`src/rtl/vga_pixel_shifter_pkg.sv`:
```
// Shared definitions for the VGA pixel shifter: FSM state encoding, default geometry
// and the framebuffer word-address helper.
package vga_pixel_shifter_pkg;

  typedef enum logic [2:0] {
    IDLE,
    PRIME,
    READY,
    ACTIVE,
    BLANK
  } vga_state_e;

  localparam int unsigned H_ACTIVE_DEF = 640;
  localparam int unsigned V_ACTIVE_DEF = 480;
  localparam int unsigned WORD_BITS    = 32;

  // Word n of a line lives at base + line*words_pl + n; the sum wraps modulo 2^32.
  function automatic logic [31:0] word_address(
    input logic [31:0] base,
    input logic [9:0]  line,
    input logic [9:0]  n,
    input int unsigned words_pl
  );
    return base + (32'(line) * 32'(words_pl)) + 32'(n);
  endfunction

endpackage

```
`src/rtl/vga_pixel_shifter_word_buffer.sv`:
```
// Two-entry front/back word register feeding the pixel serializer; the front word is
// the one being shown, the back word is the prefetched successor.
module vga_pixel_shifter_word_buffer
  import vga_pixel_shifter_pkg::*;
(
  input  logic                 clk,
  input  logic                 rst,
  input  logic                 flush_i,
  input  logic                 load_i,
  input  logic [WORD_BITS-1:0] load_data_i,
  input  logic                 advance_i,
  output logic [WORD_BITS-1:0] front_o,
  output logic                 front_valid_o,
  output logic                 back_valid_o,
  output logic                 underflow_o
);

  logic [WORD_BITS-1:0] front_q, front_d;
  logic [WORD_BITS-1:0] back_q, back_d;
  logic                 front_valid_q, front_valid_d;
  logic                 back_valid_q, back_valid_d;

  // On an advance with nothing in back, a word landing in the same cycle bypasses
  // straight into front; otherwise front is filled with an all-black word that still
  // counts as occupied, so a late word queues behind it.
  always_comb begin
    front_d       = front_q;
    back_d        = back_q;
    front_valid_d = front_valid_q;
    back_valid_d  = back_valid_q;

    if (flush_i) begin
      front_d       = '0;
      back_d        = '0;
      front_valid_d = 1'b0;
      back_valid_d  = 1'b0;
    end else if (advance_i) begin
      front_valid_d = 1'b1;
      if (back_valid_q) begin
        front_d      = back_q;
        back_valid_d = load_i;
        if (load_i) begin
          back_d = load_data_i;
        end
      end else if (load_i) begin
        front_d      = load_data_i;
        back_valid_d = 1'b0;
      end else begin
        front_d = '0;
      end
    end else if (load_i) begin
      if (!front_valid_q) begin
        front_d       = load_data_i;
        front_valid_d = 1'b1;
      end else if (!back_valid_q) begin
        back_d       = load_data_i;
        back_valid_d = 1'b1;
      end
    end
  end

  always_ff @(posedge clk) begin
    if (rst) begin
      front_q       <= '0;
      back_q        <= '0;
      front_valid_q <= 1'b0;
      back_valid_q  <= 1'b0;
    end else begin
      front_q       <= front_d;
      back_q        <= back_d;
      front_valid_q <= front_valid_d;
      back_valid_q  <= back_valid_d;
    end
  end

  assign front_o       = front_q;
  assign front_valid_o = front_valid_q;
  assign back_valid_o  = back_valid_q;
  assign underflow_o   = !flush_i && advance_i && !back_valid_q && !load_i;

endmodule

```
`src/rtl/vga_pixel_shifter.sv`:
```
// Fetches 32-bit framebuffer words ahead of the beam and serializes them MSB first,
// one 1-bpp pixel per clock, during active video.
module vga_pixel_shifter
  import vga_pixel_shifter_pkg::*;
#(
  parameter int unsigned H_ACTIVE = H_ACTIVE_DEF,
  parameter int unsigned V_ACTIVE = V_ACTIVE_DEF,
  parameter logic [31:0] FB_BASE  = 32'h0
) (
  input  logic        clk,
  input  logic        rst,
  input  logic [9:0]  h_count,
  input  logic [9:0]  v_count,
  output logic        word_req,
  output logic [31:0] word_addr,
  input  logic [31:0] word_data,
  input  logic        word_valid,
  output logic        pixel_out,
  output logic        pixel_active,
  output logic        underflow
);

  localparam int unsigned WORDS_PL   = H_ACTIVE / WORD_BITS;
  localparam logic [9:0]  WORDS_N    = 10'(WORDS_PL);
  localparam logic [9:0]  WORDS_LAST = 10'(WORDS_PL - 1);
  localparam logic [9:0]  V_START    = 10'(V_ACTIVE);
  localparam logic [9:0]  V_LAST     = 10'(V_ACTIVE - 1);

  vga_state_e  state_q, state_d;
  logic [4:0]  bit_idx_q, bit_idx_d;
  logic [9:0]  word_idx_q, word_idx_d;
  logic [9:0]  fetch_idx_q, fetch_idx_d;
  logic [9:0]  line_q, line_d;
  logic        req_q, req_d;
  logic [31:0] addr_q, addr_d;
  logic        pixel_q, pixel_d;
  logic        active_q, active_d;
  logic        underflow_q, underflow_d;

  logic        buf_flush, buf_load, buf_advance, buf_underflow;
  logic        front_valid, back_valid;
  logic [31:0] front_word;
  logic [1:0]  occupancy;
  logic        fetch_en;

  vga_pixel_shifter_word_buffer u_word_buffer (
    .clk           (clk),
    .rst           (rst),
    .flush_i       (buf_flush),
    .load_i        (buf_load),
    .load_data_i   (word_data),
    .advance_i     (buf_advance),
    .front_o       (front_word),
    .front_valid_o (front_valid),
    .back_valid_o  (back_valid),
    .underflow_o   (buf_underflow)
  );

  // A new fetch is allowed only when the buffer has a free slot and nothing is in flight.
  assign buf_load  = req_q && word_valid;
  assign occupancy = {1'b0, front_valid} + {1'b0, back_valid};
  assign fetch_en  = (state_q == PRIME) || (state_q == READY) || (state_q == ACTIVE);

  always_comb begin
    state_d     = state_q;
    bit_idx_d   = bit_idx_q;
    word_idx_d  = word_idx_q;
    fetch_idx_d = fetch_idx_q;
    line_d      = line_q;
    req_d       = req_q;
    addr_d      = addr_q;
    pixel_d     = 1'b0;
    active_d    = 1'b0;
    buf_flush   = 1'b0;
    buf_advance = 1'b0;
    underflow_d = underflow_q | buf_underflow;

    if (req_q && word_valid) begin
      req_d = 1'b0;
    end

    if (fetch_en && !req_q && (occupancy != 2'd2) && (fetch_idx_q < WORDS_N)) begin
      req_d       = 1'b1;
      addr_d      = word_address(FB_BASE, line_q, fetch_idx_q, WORDS_PL);
      fetch_idx_d = fetch_idx_q + 10'd1;
    end

    unique case (state_q)
      IDLE: begin
        if ((h_count == 10'd0) && (v_count == V_START)) begin
          state_d     = PRIME;
          line_d      = '0;
          word_idx_d  = '0;
          fetch_idx_d = '0;
          bit_idx_d   = '0;
          buf_flush   = 1'b1;
        end
      end
      PRIME: begin
        if (front_valid && back_valid) begin
          state_d = READY;
        end
      end
      READY: begin
        if ((h_count == 10'd0) && (v_count == line_q)) begin
          pixel_d   = front_word[~bit_idx_q];
          active_d  = 1'b1;
          bit_idx_d = bit_idx_q + 5'd1;
          state_d   = ACTIVE;
        end
      end
      ACTIVE: begin
        pixel_d   = front_word[~bit_idx_q];
        active_d  = 1'b1;
        bit_idx_d = bit_idx_q + 5'd1;
        if (bit_idx_q == 5'd31) begin
          if (word_idx_q == WORDS_LAST) begin
            state_d = BLANK;
          end else begin
            buf_advance = 1'b1;
            word_idx_d  = word_idx_q + 10'd1;
          end
        end
      end
      BLANK: begin
        // Hold here until a straggling fetch has returned so it cannot land in the next line.
        buf_flush = 1'b1;
        if (!req_q) begin
          word_idx_d  = '0;
          fetch_idx_d = '0;
          bit_idx_d   = '0;
          if (line_q == V_LAST) begin
            state_d = IDLE;
          end else begin
            line_d  = line_q + 10'd1;
            state_d = PRIME;
          end
        end
      end
      default: begin
        state_d = IDLE;
      end
    endcase
  end

  always_ff @(posedge clk) begin
    if (rst) begin
      state_q     <= IDLE;
      bit_idx_q   <= '0;
      word_idx_q  <= '0;
      fetch_idx_q <= '0;
      line_q      <= '0;
      req_q       <= 1'b0;
      addr_q      <= FB_BASE;
      pixel_q     <= 1'b0;
      active_q    <= 1'b0;
      underflow_q <= 1'b0;
    end else begin
      state_q     <= state_d;
      bit_idx_q   <= bit_idx_d;
      word_idx_q  <= word_idx_d;
      fetch_idx_q <= fetch_idx_d;
      line_q      <= line_d;
      req_q       <= req_d;
      addr_q      <= addr_d;
      pixel_q     <= pixel_d;
      active_q    <= active_d;
      underflow_q <= underflow_d;
    end
  end

  assign word_req     = req_q;
  assign word_addr    = addr_q;
  assign pixel_out    = pixel_q;
  assign pixel_active = active_q;
  assign underflow    = underflow_q;

endmodule
```
`config.mk`:
```
export PLATFORM = asap7
export DESIGN_NAME = vga_pixel_shifter
export DESIGN_NICKNAME = d
export VERILOG_FILES = /design/src/rtl/vga_pixel_shifter_pkg.sv /design/src/rtl/vga_pixel_shifter_word_buffer.sv /design/src/rtl/vga_pixel_shifter.sv
export SDC_FILE = /design/constraint.sdc
export NUM_CORES = 1
export LEC_CHECK = 0
export ABC_AREA = 1
export BUFFER_PORTS_ARGS = -buffer_cell BUFx2_ASAP7_75t_R
export CORE_MARGIN = 1.5
export CORE_UTILIZATION = 45
export CORNER = BC
export DETAILED_ROUTE_END_ITERATION = 8
export GPL_TIMING_DRIVEN = 1
export PLACE_DENSITY = 0.65
export SLEW_MARGIN = 5
export SYNTH_ARGS = -nofsm -noshare
export SYNTH_HDL_FRONTEND = slang
export SYNTH_HIERARCHICAL = 1
export SYNTH_MINIMUM_KEEP_SIZE = 0
export SYNTH_SLANG_ARGS = --single-unit
```
`constraint.sdc`:
```
# times in ps, capacitances in fF
create_clock -name clk -period 340 [get_ports clk]
set_input_delay 68 -clock clk [delete_from_list [all_inputs] [get_ports clk]]
set_output_delay 68 -clock clk [all_outputs]
set_load 1 [all_outputs]
```
### Word-level counts from Yosys, hierarchy flattened

Cells that the tools add are included.
W data, S select, Z words.

| storage, ports and cells | value |
|---|---|
| bits in registers | 140 |
| input port bits | 55 |

| cells by class | value |
|---|---|
| add/sub/neg operators | 6 |
| multipliers | 1 |
| order comparisons | 2 |
| equality and inequality tests | 21 |
| mux-type cells | 54 |
| bitwise gates (word level) | 2 |
| reductions and logical operators | 32 |

Operators by type and width:

| kind | count |
|---|---|
| $mux W32 | 11 |
| $mux W10 | 9 |
| $pmux W10 S2 | 2 |
| $add A10 B1 Y10 const B | 3 |
| $pmux W10 S3 | 1 |
| $eq A10 B9 Y1 const B | 2 |
| $pmux W5 S4 | 1 |
| $mux W3 | 6 |
| $add A15 B10 Y16 | 1 |
| $mux W1 | 16 |
| $mux W5 | 3 |
| $pmux W3 S5 | 1 |
| $mul A10 B3 Y13 const B | 1 |
| $ne A2 B1 Y1 const B | 6 |
| $ne A2 B2 Y1 const B | 6 |
| $reduce_and A4 Y1 | 3 |
| $eq A10 B10 Y1 | 1 |
| $eq A10 B5 Y1 const B | 1 |
| $logic_and A1 B1 Y1 | 10 |
| $logic_not A10 Y1 | 1 |
| $lt A10 B5 Y1 const B | 1 |
| $reduce_bool A2 Y1 | 4 |
| $eq A3 B2 Y1 const B | 2 |
| $lt A5 B6 Y1 const B | 1 |
| 18 further kinds | 25 |

### Depth between registers and ports, before layout

Gate-level depths: netlist of the first run.

| depth | value |
|---|---|
| depth in word-level cells | 9 |
| mapped depth | 15 |
| gate-level depth less buffers | 15 |

### Cells and area by module

The synthesis of the first run kept the hierarchy.

Modules (own cells, without submodules):

| module | times used | cells an instance | area each (um^2) |
|---|---|---|---|
| vga_pixel_shifter | 1 | 594 | 67.607 |
| vga_pixel_shifter_word_buffer | 1 | 440 | 56.760 |

### Worst setup path after synthesis of the first run

No wires, ideal clock.

| path | value |
|---|---|
| path kind | flip-flop to flip-flop |
| from | reg line_q[1] |
| to | reg addr_q[9] (netlist: word_addr[9]) |
| library setup time | 15.1 ps |
| arrival time | 285.0 ps |
| setup slack | 39.9 ps |
| cell stages (with the launch flop) | 12 |
| buffers on the path | 0 |
| period minus slack after synthesis | 300.1 ps |
| cells stage by stage | DFFHQNx1 INVx1 FAx1 NOR2x1 INVx1 AND3x1 NOR2x1 OA21x2 OA21x2 MAJx2 XOR2x2 OA21x2 |

| between the ends | value |
|---|---|
| cells in the longest elaborated chain, start to end | 2 |

Ends and longest elaborated chain:

| element | line | source |
|---|---|---|
| start: declaration | vga_pixel_shifter.sv:33 | `logic [9:0] line_q, line_d;` |
| start signal: assignment | vga_pixel_shifter.sv:163 | `line_q <= line_d;` |
| $mul A10 B3 Y13 | vga_pixel_shifter_pkg.sv:24 | `return base + (32'(line) * 32'(words_pl)) + 32'(n);` |
| $add A15 B10 Y16 | vga_pixel_shifter_pkg.sv:24 |  |
| end signal: assignment | vga_pixel_shifter.sv:165 | `addr_q <= addr_d;` |
| end: declaration | vga_pixel_shifter.sv:35 | `logic [31:0] addr_q, addr_d;` |

Every way passes these cells.
A chain may end at the register's enable or synchronous reset.

### Worst setup path after layout of the first run

| path | value |
|---|---|
| from | reg line_q[0] |
| to | reg addr_q[9] (netlist: word_addr[9]) |

Same word-level chain as after synthesis.

==> results of run 1 <==
stage by stage:
stage	total power [uW]	std cells
finish	1860	1230
global route	1920	1230
CTS	1880	1230
detailed placement	1160	1198
global placement	1160	1198
floorplan	1090	1050
logic make-up after synthesis:
family | synth area share, %
flops | 28.8
compound gates | 28.9
simple gates | 22.8
xor+xnor | 6.13
buf+inv | 12.7
fa+ha+maj | 0.598
other cells | 0.0352
layout make-up:
class | instances | area (um^2)
Timing Repair Buffer | 98 | 8.03
Fill cell | 1435 | 137
Tie cell | 17 | 0.744
Multi-Input combinational cell | 640 | 72.7
Clock buffer | 24 | 5.38
Tap cell | 122 | 3.56
Inverter | 198 | 8.88
Clock inverter | 8 | 0.962
Sequential cell | 123 | 35.9
placed cells by master (no fill, tap or decap), drive strengths merged:
cell type  count
AND5           2
DFFHQN       123
OR5            2
OR2            6
TIELO         17
NOR2          63
NAND2         77
AO21          36
OAI21         57
AND2          36
AO221          4
OR3            2
OA211          5
MAJ            1
AND3          29
XNOR2          9
OR4            9
AOI21        157
CKINVDC        1
AOI22          3
OAI22          2
NAND3         36
INV          205
OA21          57
NOR3           2
AND4           3
AO22           1
XOR2          38
BUF          122
FA             3
worst min-delay path: stages:
cell	delay [ps]
BUFx2	13
NAND2x1	10
AOI21x1	8
power groups by stage:
stage	combinational, uW	sequential (uW)	clock, uW
3_3_place_gp	445	713	0
2_1_floorplan	379	710	0
4_1_cts	447	695	733
3_5_place_dp	446	713	0
6_report	442	694	726
5_1_grt	469	697	753
state kept, by name (all words and copies together), names as in the netlist:
register / flops
word_req: 1
state_q: 3
u_word_buffer/back_valid_o: 1
line_q: 10
u_word_buffer/front_valid_o: 1
u_word_buffer/front_o: 32
word_addr: 15
pixel_out: 1
u_word_buffer/back_q: 32
underflow: 1
bit_idx_q: 5
fetch_idx_q: 10
pixel_active: 1
word_idx_q: 10
worst paths after layout:
kind | slack [ps] | from | depth (start not counted) | end
max | 32 | line_q[0] | 11 | word_addr[9]
max reg2reg | 32 | line_q[0] | 11 | word_addr[9]
min | 22 | word_data[1] | 3 | u_word_buffer/front_o[1]
min reg2reg | 37 | word_addr[1] | 1 | word_addr[1]
metal layers:
metal  part of all wire [%]  global-route usage [%]  vias up
M4                      5.7                    1.87       73
M1                        -                       -     3375
M3                       48                    14.0      290
M6                        0                       0        0
M2                       43                    16.5     4300
M5                      3.7                    2.03        0
M7                        0                       0        -
==> results.json, run 1 <==
{
  "clockBufferDepth": 2,
  "p_leak_uw": 0.0900,
  "hold_class": "input pin to flop",
  "rows": 61,
  "place_congestion": 0.530,
  "cts_resized": 0,
  "tightest_slew_ps": 129,
  "ctsRootBufferMaster": "BUFx4",
  "ant_nets": 0,
  "cp_cell_sequence": "NOR2x2, FAx1, NOR2x1, INVx1, AND3x1, NOR2x1, OA21x2, OA21x2, MAJx2, XOR2x2, OA21x2",
  "m2_length_um": 927,
  "worst_hold_slack_ps": 21.9,
  "fp.dieH_um": 19.6,
  "drv_slew": 0,
  "fin_crit_sh_pct": 90.5,
  "critPathTopFamily": "simple AND/OR/NAND/NOR gates",
  "synthesis.area_um2": 124,
  "rsz0062_at_grt": "false",
  "critical_path_required_ps": 393,
  "cp.arrival_ps": 360,
  "via_count": 8038,
  "power_frac_clock_pct": 39.0,
  "critical_path_class": "flop to flop",
  "initial_utilization_pct": 45.5,
  "finClkSkew_ps": 6.59,
  "clock-sinks": 123,
  "ir_drop_mv": 6.16,
  "cp-end-kind": "flop",
  "start_kind": "flop",
  "p_sw_share_pct": 29.7,
  "maxSlewHeadroom_pct": 59.7,
  "fin_crit_ps": 308,
  "die-area_um2": 385,
  "grt_start_max_net_pins": 34,
  "first_global_vias": 7708,
  "diodes": 0,
  "die_w_um": 19.6,
  "design_area_um2": 136,
  "comb_power_share_pct": 23.7,
  "grt_overflow": 0,
  "cts_tree": "done",
  "dpl_cell_area_um2": 130,
  "setup_tns_ps": 0,
  "dr_wl_m3_mm": 1.04,
  "cts_setup_buffers": 0,
  "synth_area_per_cell_um2": 0.120,
  "internal-power_uw": 1310,
  "yosysUniqueCellTypes": 41,
  "grt_pass1_wl_mm": 3.61,
  "status": "completed",
  "syn_to_final_growth_pct": 9.45,
  "hold_violations": 0,
  "yosysSeqAreaShare_pct": 28.8,
  "drcViolationCount": 0,
  "post_drt_wl_per_cell_um": 1.77,
  "fmax_mhz": 3250,
  "cts_made_buffers": 17,
  "synth_top_cell_by_area": "DFFHQNx1",
  "synthCells": 1034,
  "crit_slowest_cell": "DFFHQNx1",
  "setup_violations": 0,
  "powerDensity_nw_per_um2": 13700,
  "drive_gt1_share_pct": 27.6,
  "routed_wl_mm": 2.18,
  "synthTopCellsByArea": "DFFHQNx1 (29%), AOI21x1 (15%), INVx1 (6.6%)",
  "synth-seq-cells": 123,
  "post-route-util_pct": 49.9,
  "h-tree-depth": 4,
  "pre_cts_slack_ps": 30.5,
  "wl_m4_um": 124,
  "nets": 1153,
  "seqPwrFrac_pct": 37.3,
  "synth_common_cells": "INVx1 (188), AOI21x1 (157), DFFHQNx1 (123)",
  "synthArstFlopShare_pct": 0,
  "cp_common_cell": "OA21x2",
  "yosys_warnings": 33,
  "holdBufCountCts": 0,
  "cp_max_fo": 5,
  "grt_usage_pct": 7.07,
  "worst_slack_ps": 32.5,
  "crit_buf_inv": 1,
  "dr.pass1.iters": 3,
  "first_iter_violations": 149,
  "ys.flop_type": "DFFHQNx1",
  "vias_per_cell": 6.53,
  "io-pin-count": 91,
  "clk_latency_ps": 64,
  "core_area_um2": 273,
  "p_sw_uw": 553,
  "path_clk_slew_ps": 12,
  "numPortBuffers": 73,
  "yosys.area.top_type_share_pct": 28.8,
  "hpwl_mm": 1.61,
  "drv_cap": 0,
  "cpPeakStageDelay_ps": 55,
  "synth_most_common_cell": "INVx1"
}
Power figures use the tool's default switching activity.
==> run 2, diff against run 1 <==
Settings changed: CORE_ASPECT_RATIO from default to 0.9.
==> run 2 against run 1 <==
Net effect: via count fell by 0.68%; critical path depth is the same; clock skew down 2.4 ps; critical path type unchanged; largest power group unchanged.
==> results.json, run 2 (synthesis results as in run 1) <==
{
  "cpPeakStageDelay_ps": 54,
  "diodes": 0,
  "setup_violations": 0,
  "p_sw_share_pct": 30.2,
  "die_w_um": 20.5,
  "worstHoldStart": "word_data[31]",
  "post_drt_wl_per_cell_um": 1.84,
  "grt_start_max_net_pins": 36,
  "grt_pass1_wl_mm": 3.64,
  "timing.critical_path.from": "line_q[0]",
  "nets": 1149,
  "holdBufCountCts": 0,
  "syn_to_final_growth_pct": 8.56,
  "fp.dieH_um": 18.8,
  "fin_crit_sh_pct": 88.9,
  "via_count": 7983,
  "first_global_vias": 7558,
  "routed_wl_mm": 2.24,
  "rows": 57,
  "worst_slack_ps": 37.6,
  "place_congestion": 0.550,
  "cts_setup_buffers": 0,
  "crit_slowest_cell": "DFFHQNx1",
  "cts_resized": 0,
  "cp.depth": 11,
  "finClkSkew_ps": 4.17,
  "design_area_um2": 135,
  "critical_path_required_ps": 394,
  "dr.pass1.iters": 4,
  "clk_latency_ps": 62,
  "cp.arrival_ps": 356,
  "cp-end-kind": "flop",
  "mostFrequentLayoutCells": "INVx1 (188), AOI21x1 (157), DFFHQNx1 (123)",
  "fmax_mhz": 3310,
  "drv_slew": 0,
  "critical_path.endpoint": "word_addr[9]",
  "r2r_end": "word_addr[9]",
  "numPortBuffers": 73,
  "critical_path_class": "flop to flop",
  "internal-power_uw": 1290,
  "fin_crit_ps": 302,
  "pre_cts_slack_ps": 32.6,
  "critPathTopFamily": "simple AND/OR/NAND/NOR gates",
  "p_leak_uw": 0.0890,
  "mostFrequentLayoutCell": "INVx1",
  "drive_gt1_share_pct": 27.4,
  "vias_per_cell": 6.55,
  "clock-sinks": 123,
  "comb_power_share_pct": 24.2,
  "fill_cells": 1415,
  "power_frac_clock_pct": 38.2,
  "drv_cap": 0,
  "crit_buf_inv": 1,
  "ctsRootBufferMaster": "BUFx4",
  "maxSlewHeadroom_pct": 65.6,
  "core_area_um2": 269,
  "path_clk_slew_ps": 12,
  "hold_violations": 0,
  "grt_usage_pct": 7.22,
  "hold_class": "input pin to flop",
  "hpwl_mm": 1.64,
  "seqPwrFrac_pct": 37.6,
  "start_kind": "flop",
  "grt_overflow": 0,
  "cp_common_cell": "OA21x2",
  "worst_r2r_path_depth": 11,
  "h-tree-depth": 4,
  "tightest_slew_ps": 110,
  "first_iter_violations": 125,
  "drcViolationCount": 0,
  "cts_tree": "done",
  "ir_drop_mv": 4.54,
  "cts_made_buffers": 17,
  "clockBufferDepth": 2,
  "regToRegSetupSlack_ps": 38,
  "io-pin-count": 91,
  "cp_max_fo": 5,
  "powerDensity_nw_per_um2": 13700,
  "p_sw_uw": 557,
  "dpl_cell_area_um2": 129,
  "status": "completed",
  "die-area_um2": 385,
  "ant_nets": 0,
  "initial_utilization_pct": 46.2,
  "cp_cell_sequence": "NOR2x2, FAx1, NOR2x1, INVx1, AND3x1, NOR2x1, OA21x2, OA21x2, MAJx2, XOR2x2, OA21x2",
  "setup_tns_ps": 0,
  "rsz0062_at_grt": "false",
  "r2r-start": "line_q[0]"
}
## run 2: power by group through the flow
stage	Combinational [uW]	Clock [uW]	Sequential, uW
floorplan	379	0	710
global placement	447	0	713
detailed placement	449	0	713
CTS	450	712	695
global route	470	731	697
finish	446	705	695
## run 2: how the worst min path moves through the flow
stage	endpoint	slack (ps)	depth (start not counted)
2_1_floorplan	word_addr[1]	35	1
6_report	u_word_buffer/front_o[31]	24	3
3_5_place_dp	word_addr[1]	37	1
5_1_grt	u_word_buffer/front_o[31]	20	3
3_3_place_gp	word_addr[1]	36	1
4_1_cts	u_word_buffer/front_o[31]	21	3
## run 2: through the flow
stage | instances | hold slack, ps | util, % | power, uW
5_1_grt | 1218 | 20.4 | 50.1 | 1900
4_1_cts | 1218 | 21.4 | 50.1 | 1860
6_report | 1218 | 24.1 | 50.1 | 1840
2_1_floorplan | 1050 | 35.1 | - | 1090
3_3_place_gp | 1186 | 36.1 | 47.9 | 1160
3_5_place_dp | 1186 | 36.5 | 47.9 | 1160
## run 2: final cells by class
| class | count | area (um^2) | area share (%) |
|---|---|---|---|
| clock buffer | 23 | 5.10 | 3.78 |
| clock inverter | 9 | 0.831 | 0.616 |
| inverter | 198 | 8.88 | 6.58 |
| multi-input combinational | 640 | 72.7 | 53.8 |
| sequential | 123 | 35.9 | 26.6 |
| tap | 114 | 3.32 | 2.46 |
| tie | 17 | 0.744 | 0.551 |
| timing repair buffer | 94 | 7.57 | 5.60 |
## run 2: worst min-delay path: cells and delay by family
kind	cells	cell delay, ps
buffers and inverters	1	13
AND/OR/NAND/NOR	1	10
AO/OA/AOI/OAI	1	7
## run 2: per-layer routing
layer  up-vias  wire length, um  track usage, %
M7           -                0               0
M6           0                0               0
M5           0               69            1.91
M4          77              135            2.16
M3         292             1080            14.5
M2        4250              955            16.6
M1        3364                -               -
==> run 3, diff against run 2 <==
Settings changed: SYNTH_HIERARCHICAL 1 to default, SYNTH_MINIMUM_KEEP_SIZE 0 to default.
==> run 3 against run 2 <==
Net effect: hold slack got worse by 5.0 ps; global-route usage decreased by 0.20 points; combinational power decreased by 42%; core utilization increased by 0.99 points; fmax increased by 5.8%; first-iteration DRC count increased by 57%; power decreased by 15%; design area decreased by 5.9%; synthesized cell count decreased by 11%; area after synthesis decreased by 8.4%; die area decreased by 7.1%; non-clock buffer count increased by 8.
==> results.json, run 3 <==
{
  "status": "completed",
  "cpPeakStageDelay_ps": 69,
  "cp-end-kind": "flop",
  "diodes": 0,
  "maxSlewHeadroom_pct": 61.3,
  "r2r-start": "line_q[0]",
  "mostFrequentLayoutCells": "INVx1 (126), DFFHQNx1 (123), AOI21x1 (114)",
  "hold_class": "input pin to flop",
  "hold_violations": 0,
  "ctsRootBufferMaster": "BUFx4",
  "regToRegSetupSlack_ps": 54,
  "worst_r2r_path_depth": 11,
  "cp_max_fo": 3,
  "synth_area_per_cell_um2": 0.124,
  "first_global_vias": 7005,
  "powerDensity_nw_per_um2": 12300,
  "drcViolationCount": 0,
  "yosysUniqueCellTypes": 42,
  "place_congestion": 0.530,
  "cp.arrival_ps": 340,
  "grt_start_max_net_pins": 33,
  "synth-seq-cells": 123,
  "dr.pass1.iters": 4,
  "clockBufferDepth": 2,
  "routed_wl_mm": 2.01,
  "p_sw_share_pct": 28.6,
  "synth_top_cell_by_area": "DFFHQNx1",
  "finClkSkew_ps": 4.53,
  "ir_drop_mv": 4.24,
  "p_total_uw": 1570,
  "ys.flop_type": "DFFHQNx1",
  "fp.dieH_um": 18.1,
  "synth_common_cells": "INVx1 (126), DFFHQNx1 (123), AOI21x1 (114)",
  "grt_overflow": 0,
  "fin_crit_ps": 286,
  "r2r_end": "word_addr[9]",
  "setup_tns_ps": 0,
  "p_leak_uw": 0.0821,
  "rows": 55,
  "first_iter_violations": 196,
  "h-tree-depth": 4,
  "cts_tree": "done",
  "cts_setup_buffers": 0,
  "critical_path_required_ps": 394,
  "synthesis.area_um2": 114,
  "numPortBuffers": 73,
  "seqCellArea_um2": 35.9,
  "hold_path_depth": 2,
  "clk_latency_ps": 63,
  "post_drt_wl_per_cell_um": 1.81,
  "power_frac_clock_pct": 43.2,
  "nets": 1047,
  "start_kind": "flop",
  "yosys_warnings": 1,
  "seqPwrFrac_pct": 40.3,
  "comb_power_share_pct": 16.5,
  "crit_slowest_cell": "FAx1",
  "syn_to_final_growth_pct": 11.6,
  "yosys.area.top_type_share_pct": 31.5,
  "die-area_um2": 358,
  "io-pin-count": 91,
  "synthCells": 922,
  "initial_utilization_pct": 45.8,
  "vias_per_cell": 6.85,
  "critical_path_class": "flop to flop",
  "clock-sinks": 123,
  "pre_cts_slack_ps": 47.9,
  "grt_usage_pct": 7.02,
  "mostFrequentLayoutCell": "INVx1",
  "drive_gt1_share_pct": 32.0,
  "rsz0062_at_grt": "false",
  "fin_cells": 1111,
  "cts_resized": 0,
  "multi_input_area_um2": 66.1,
  "drv_cap": 0,
  "fmax_mhz": 3500,
  "yosysSeqAreaShare_pct": 31.5,
  "worstHoldStart": "word_data[28]",
  "ant_nets": 0,
  "path_clk_slew_ps": 15,
  "via_count": 7607,
  "drv_slew": 0,
  "hpwl_mm": 1.54,
  "internal-power_uw": 1120,
  "die_w_um": 19.8,
  "setup_violations": 0,
  "tightest_slew_ps": 124,
  "holdBufCountCts": 0,
  "synthTopCellsByArea": "DFFHQNx1 (31%), AOI21x1 (12%), OA21x2 (8.0%)",
  "fin_crit_sh_pct": 84.1,
  "p_sw_uw": 448,
  "grt_pass1_wl_mm": 3.32,
  "cp_cell_sequence": "NOR2x2, FAx1, AOI22x1, AOI21x1, INVx1, FAx1, INVx1, AO21x1, AO21x1, XOR2x2, OA21x2",
  "synth_most_common_cell": "INVx1",
  "holdPathEnd": "u_word_buffer.back_q[28]",
  "fill_cells": 1291,
  "worst_slack_ps": 54.1,
  "synthArstFlopShare_pct": 0,
  "dpl.cell_count": 1079,
  "core_area_um2": 249,
  "cts_made_buffers": 17
}
-- run 3: cell types whose count changed in the layout (fill, tap and decap cells not counted), moves of 10 or more --
cell | before | now
NAND3x2 | 10 | 0
AND3x1 | 29 | 18
OAI21x1 | 57 | 25
NAND3x1 | 26 | 13
INVx1 | 188 | 126
AND2x2 | 35 | 14
AO32x1 | 0 | 29
AOI21x1 | 157 | 114
OA21x2 | 57 | 89
-- run 3: power groups by stage --
stage               Sequential [uW]  Clock [uW]  Combinational [uW]
floorplan                       646           0                 214
global placement                650           0                 258
detailed placement              650           0                 259
CTS                             632         682                 260
global route                    633         700                 271
finish                          632         676                 258
-- run 3: worst max path at each step --
stage	startpoint	end	slack [ps]	cells past startpoint
global route	line_q[0]	word_addr[13]	43	12
detailed placement	v_count[9]	word_idx_q[5]	48	12
finish	line_q[0]	word_addr[9]	54	11
CTS	line_q[0]	word_addr[9]	54	11
global placement	v_count[9]	word_idx_q[2]	52	12
floorplan	line_q[1]	word_addr[9]	41	12
-- run 3: critical path, delay by kind of cell (launching register included) --
| family | cells | cell delay [ps] |
|---|---|---|
| adders and majority gates | 2 | 85 |
| AOI/OAI and AO/OA | 5 | 84 |
| and+or+nand+nor | 1 | 16 |
| buffers and inverters | 2 | 24 |
| xor gates and xnor gates | 1 | 23 |
| DFF | 1 | 44 |
-- run 3: routing by layer --
layer | wire length (um) | global-route usage (%)
M2 | 913 | 17.7
M4 | 178 | 2.92
M7 | 0 | 0
M6 | 0 | 0
M3 | 866 | 12.3
M5 | 54 | 1.63
-- run 3: layout make-up --
type | count | area share (%)
repair buffers | 102 | 6.50
flip-flops and latches | 123 | 28.2
inverters | 134 | 4.70
clock inverters | 13 | 2.11
multi-input cells | 593 | 52.0
well taps | 110 | 2.52
tie cells | 17 | 0.585
clock buffers | 19 | 3.34
-- run 3: stage by stage --
step / hold slack [ps] / util (%) / area [um^2]
finish: 19.1 / 51.1 / 127
global route: 16.9 / 51.1 / 127
CTS: 18.7 / 51.1 / 127
detailed placement: 36.8 / 48.3 / 120
global placement: 36.4 / 48.3 / 120
floorplan: 35.1 / - / 115
-- run 3: logic make-up after synthesis --
| kind of cell | Yosys count | synth area share (%) |
|---|---|---|
| AOI/OAI and AO/OA | 309 | 30.3 |
| and+or+nand+nor | 221 | 18.6 |
| adders and majority gates | 4 | 0.717 |
| other | 1 | 0.0384 |
| DFF | 123 | 31.5 |
| xor gates and xnor gates | 59 | 8.35 |
| buffers and inverters | 205 | 10.5 |
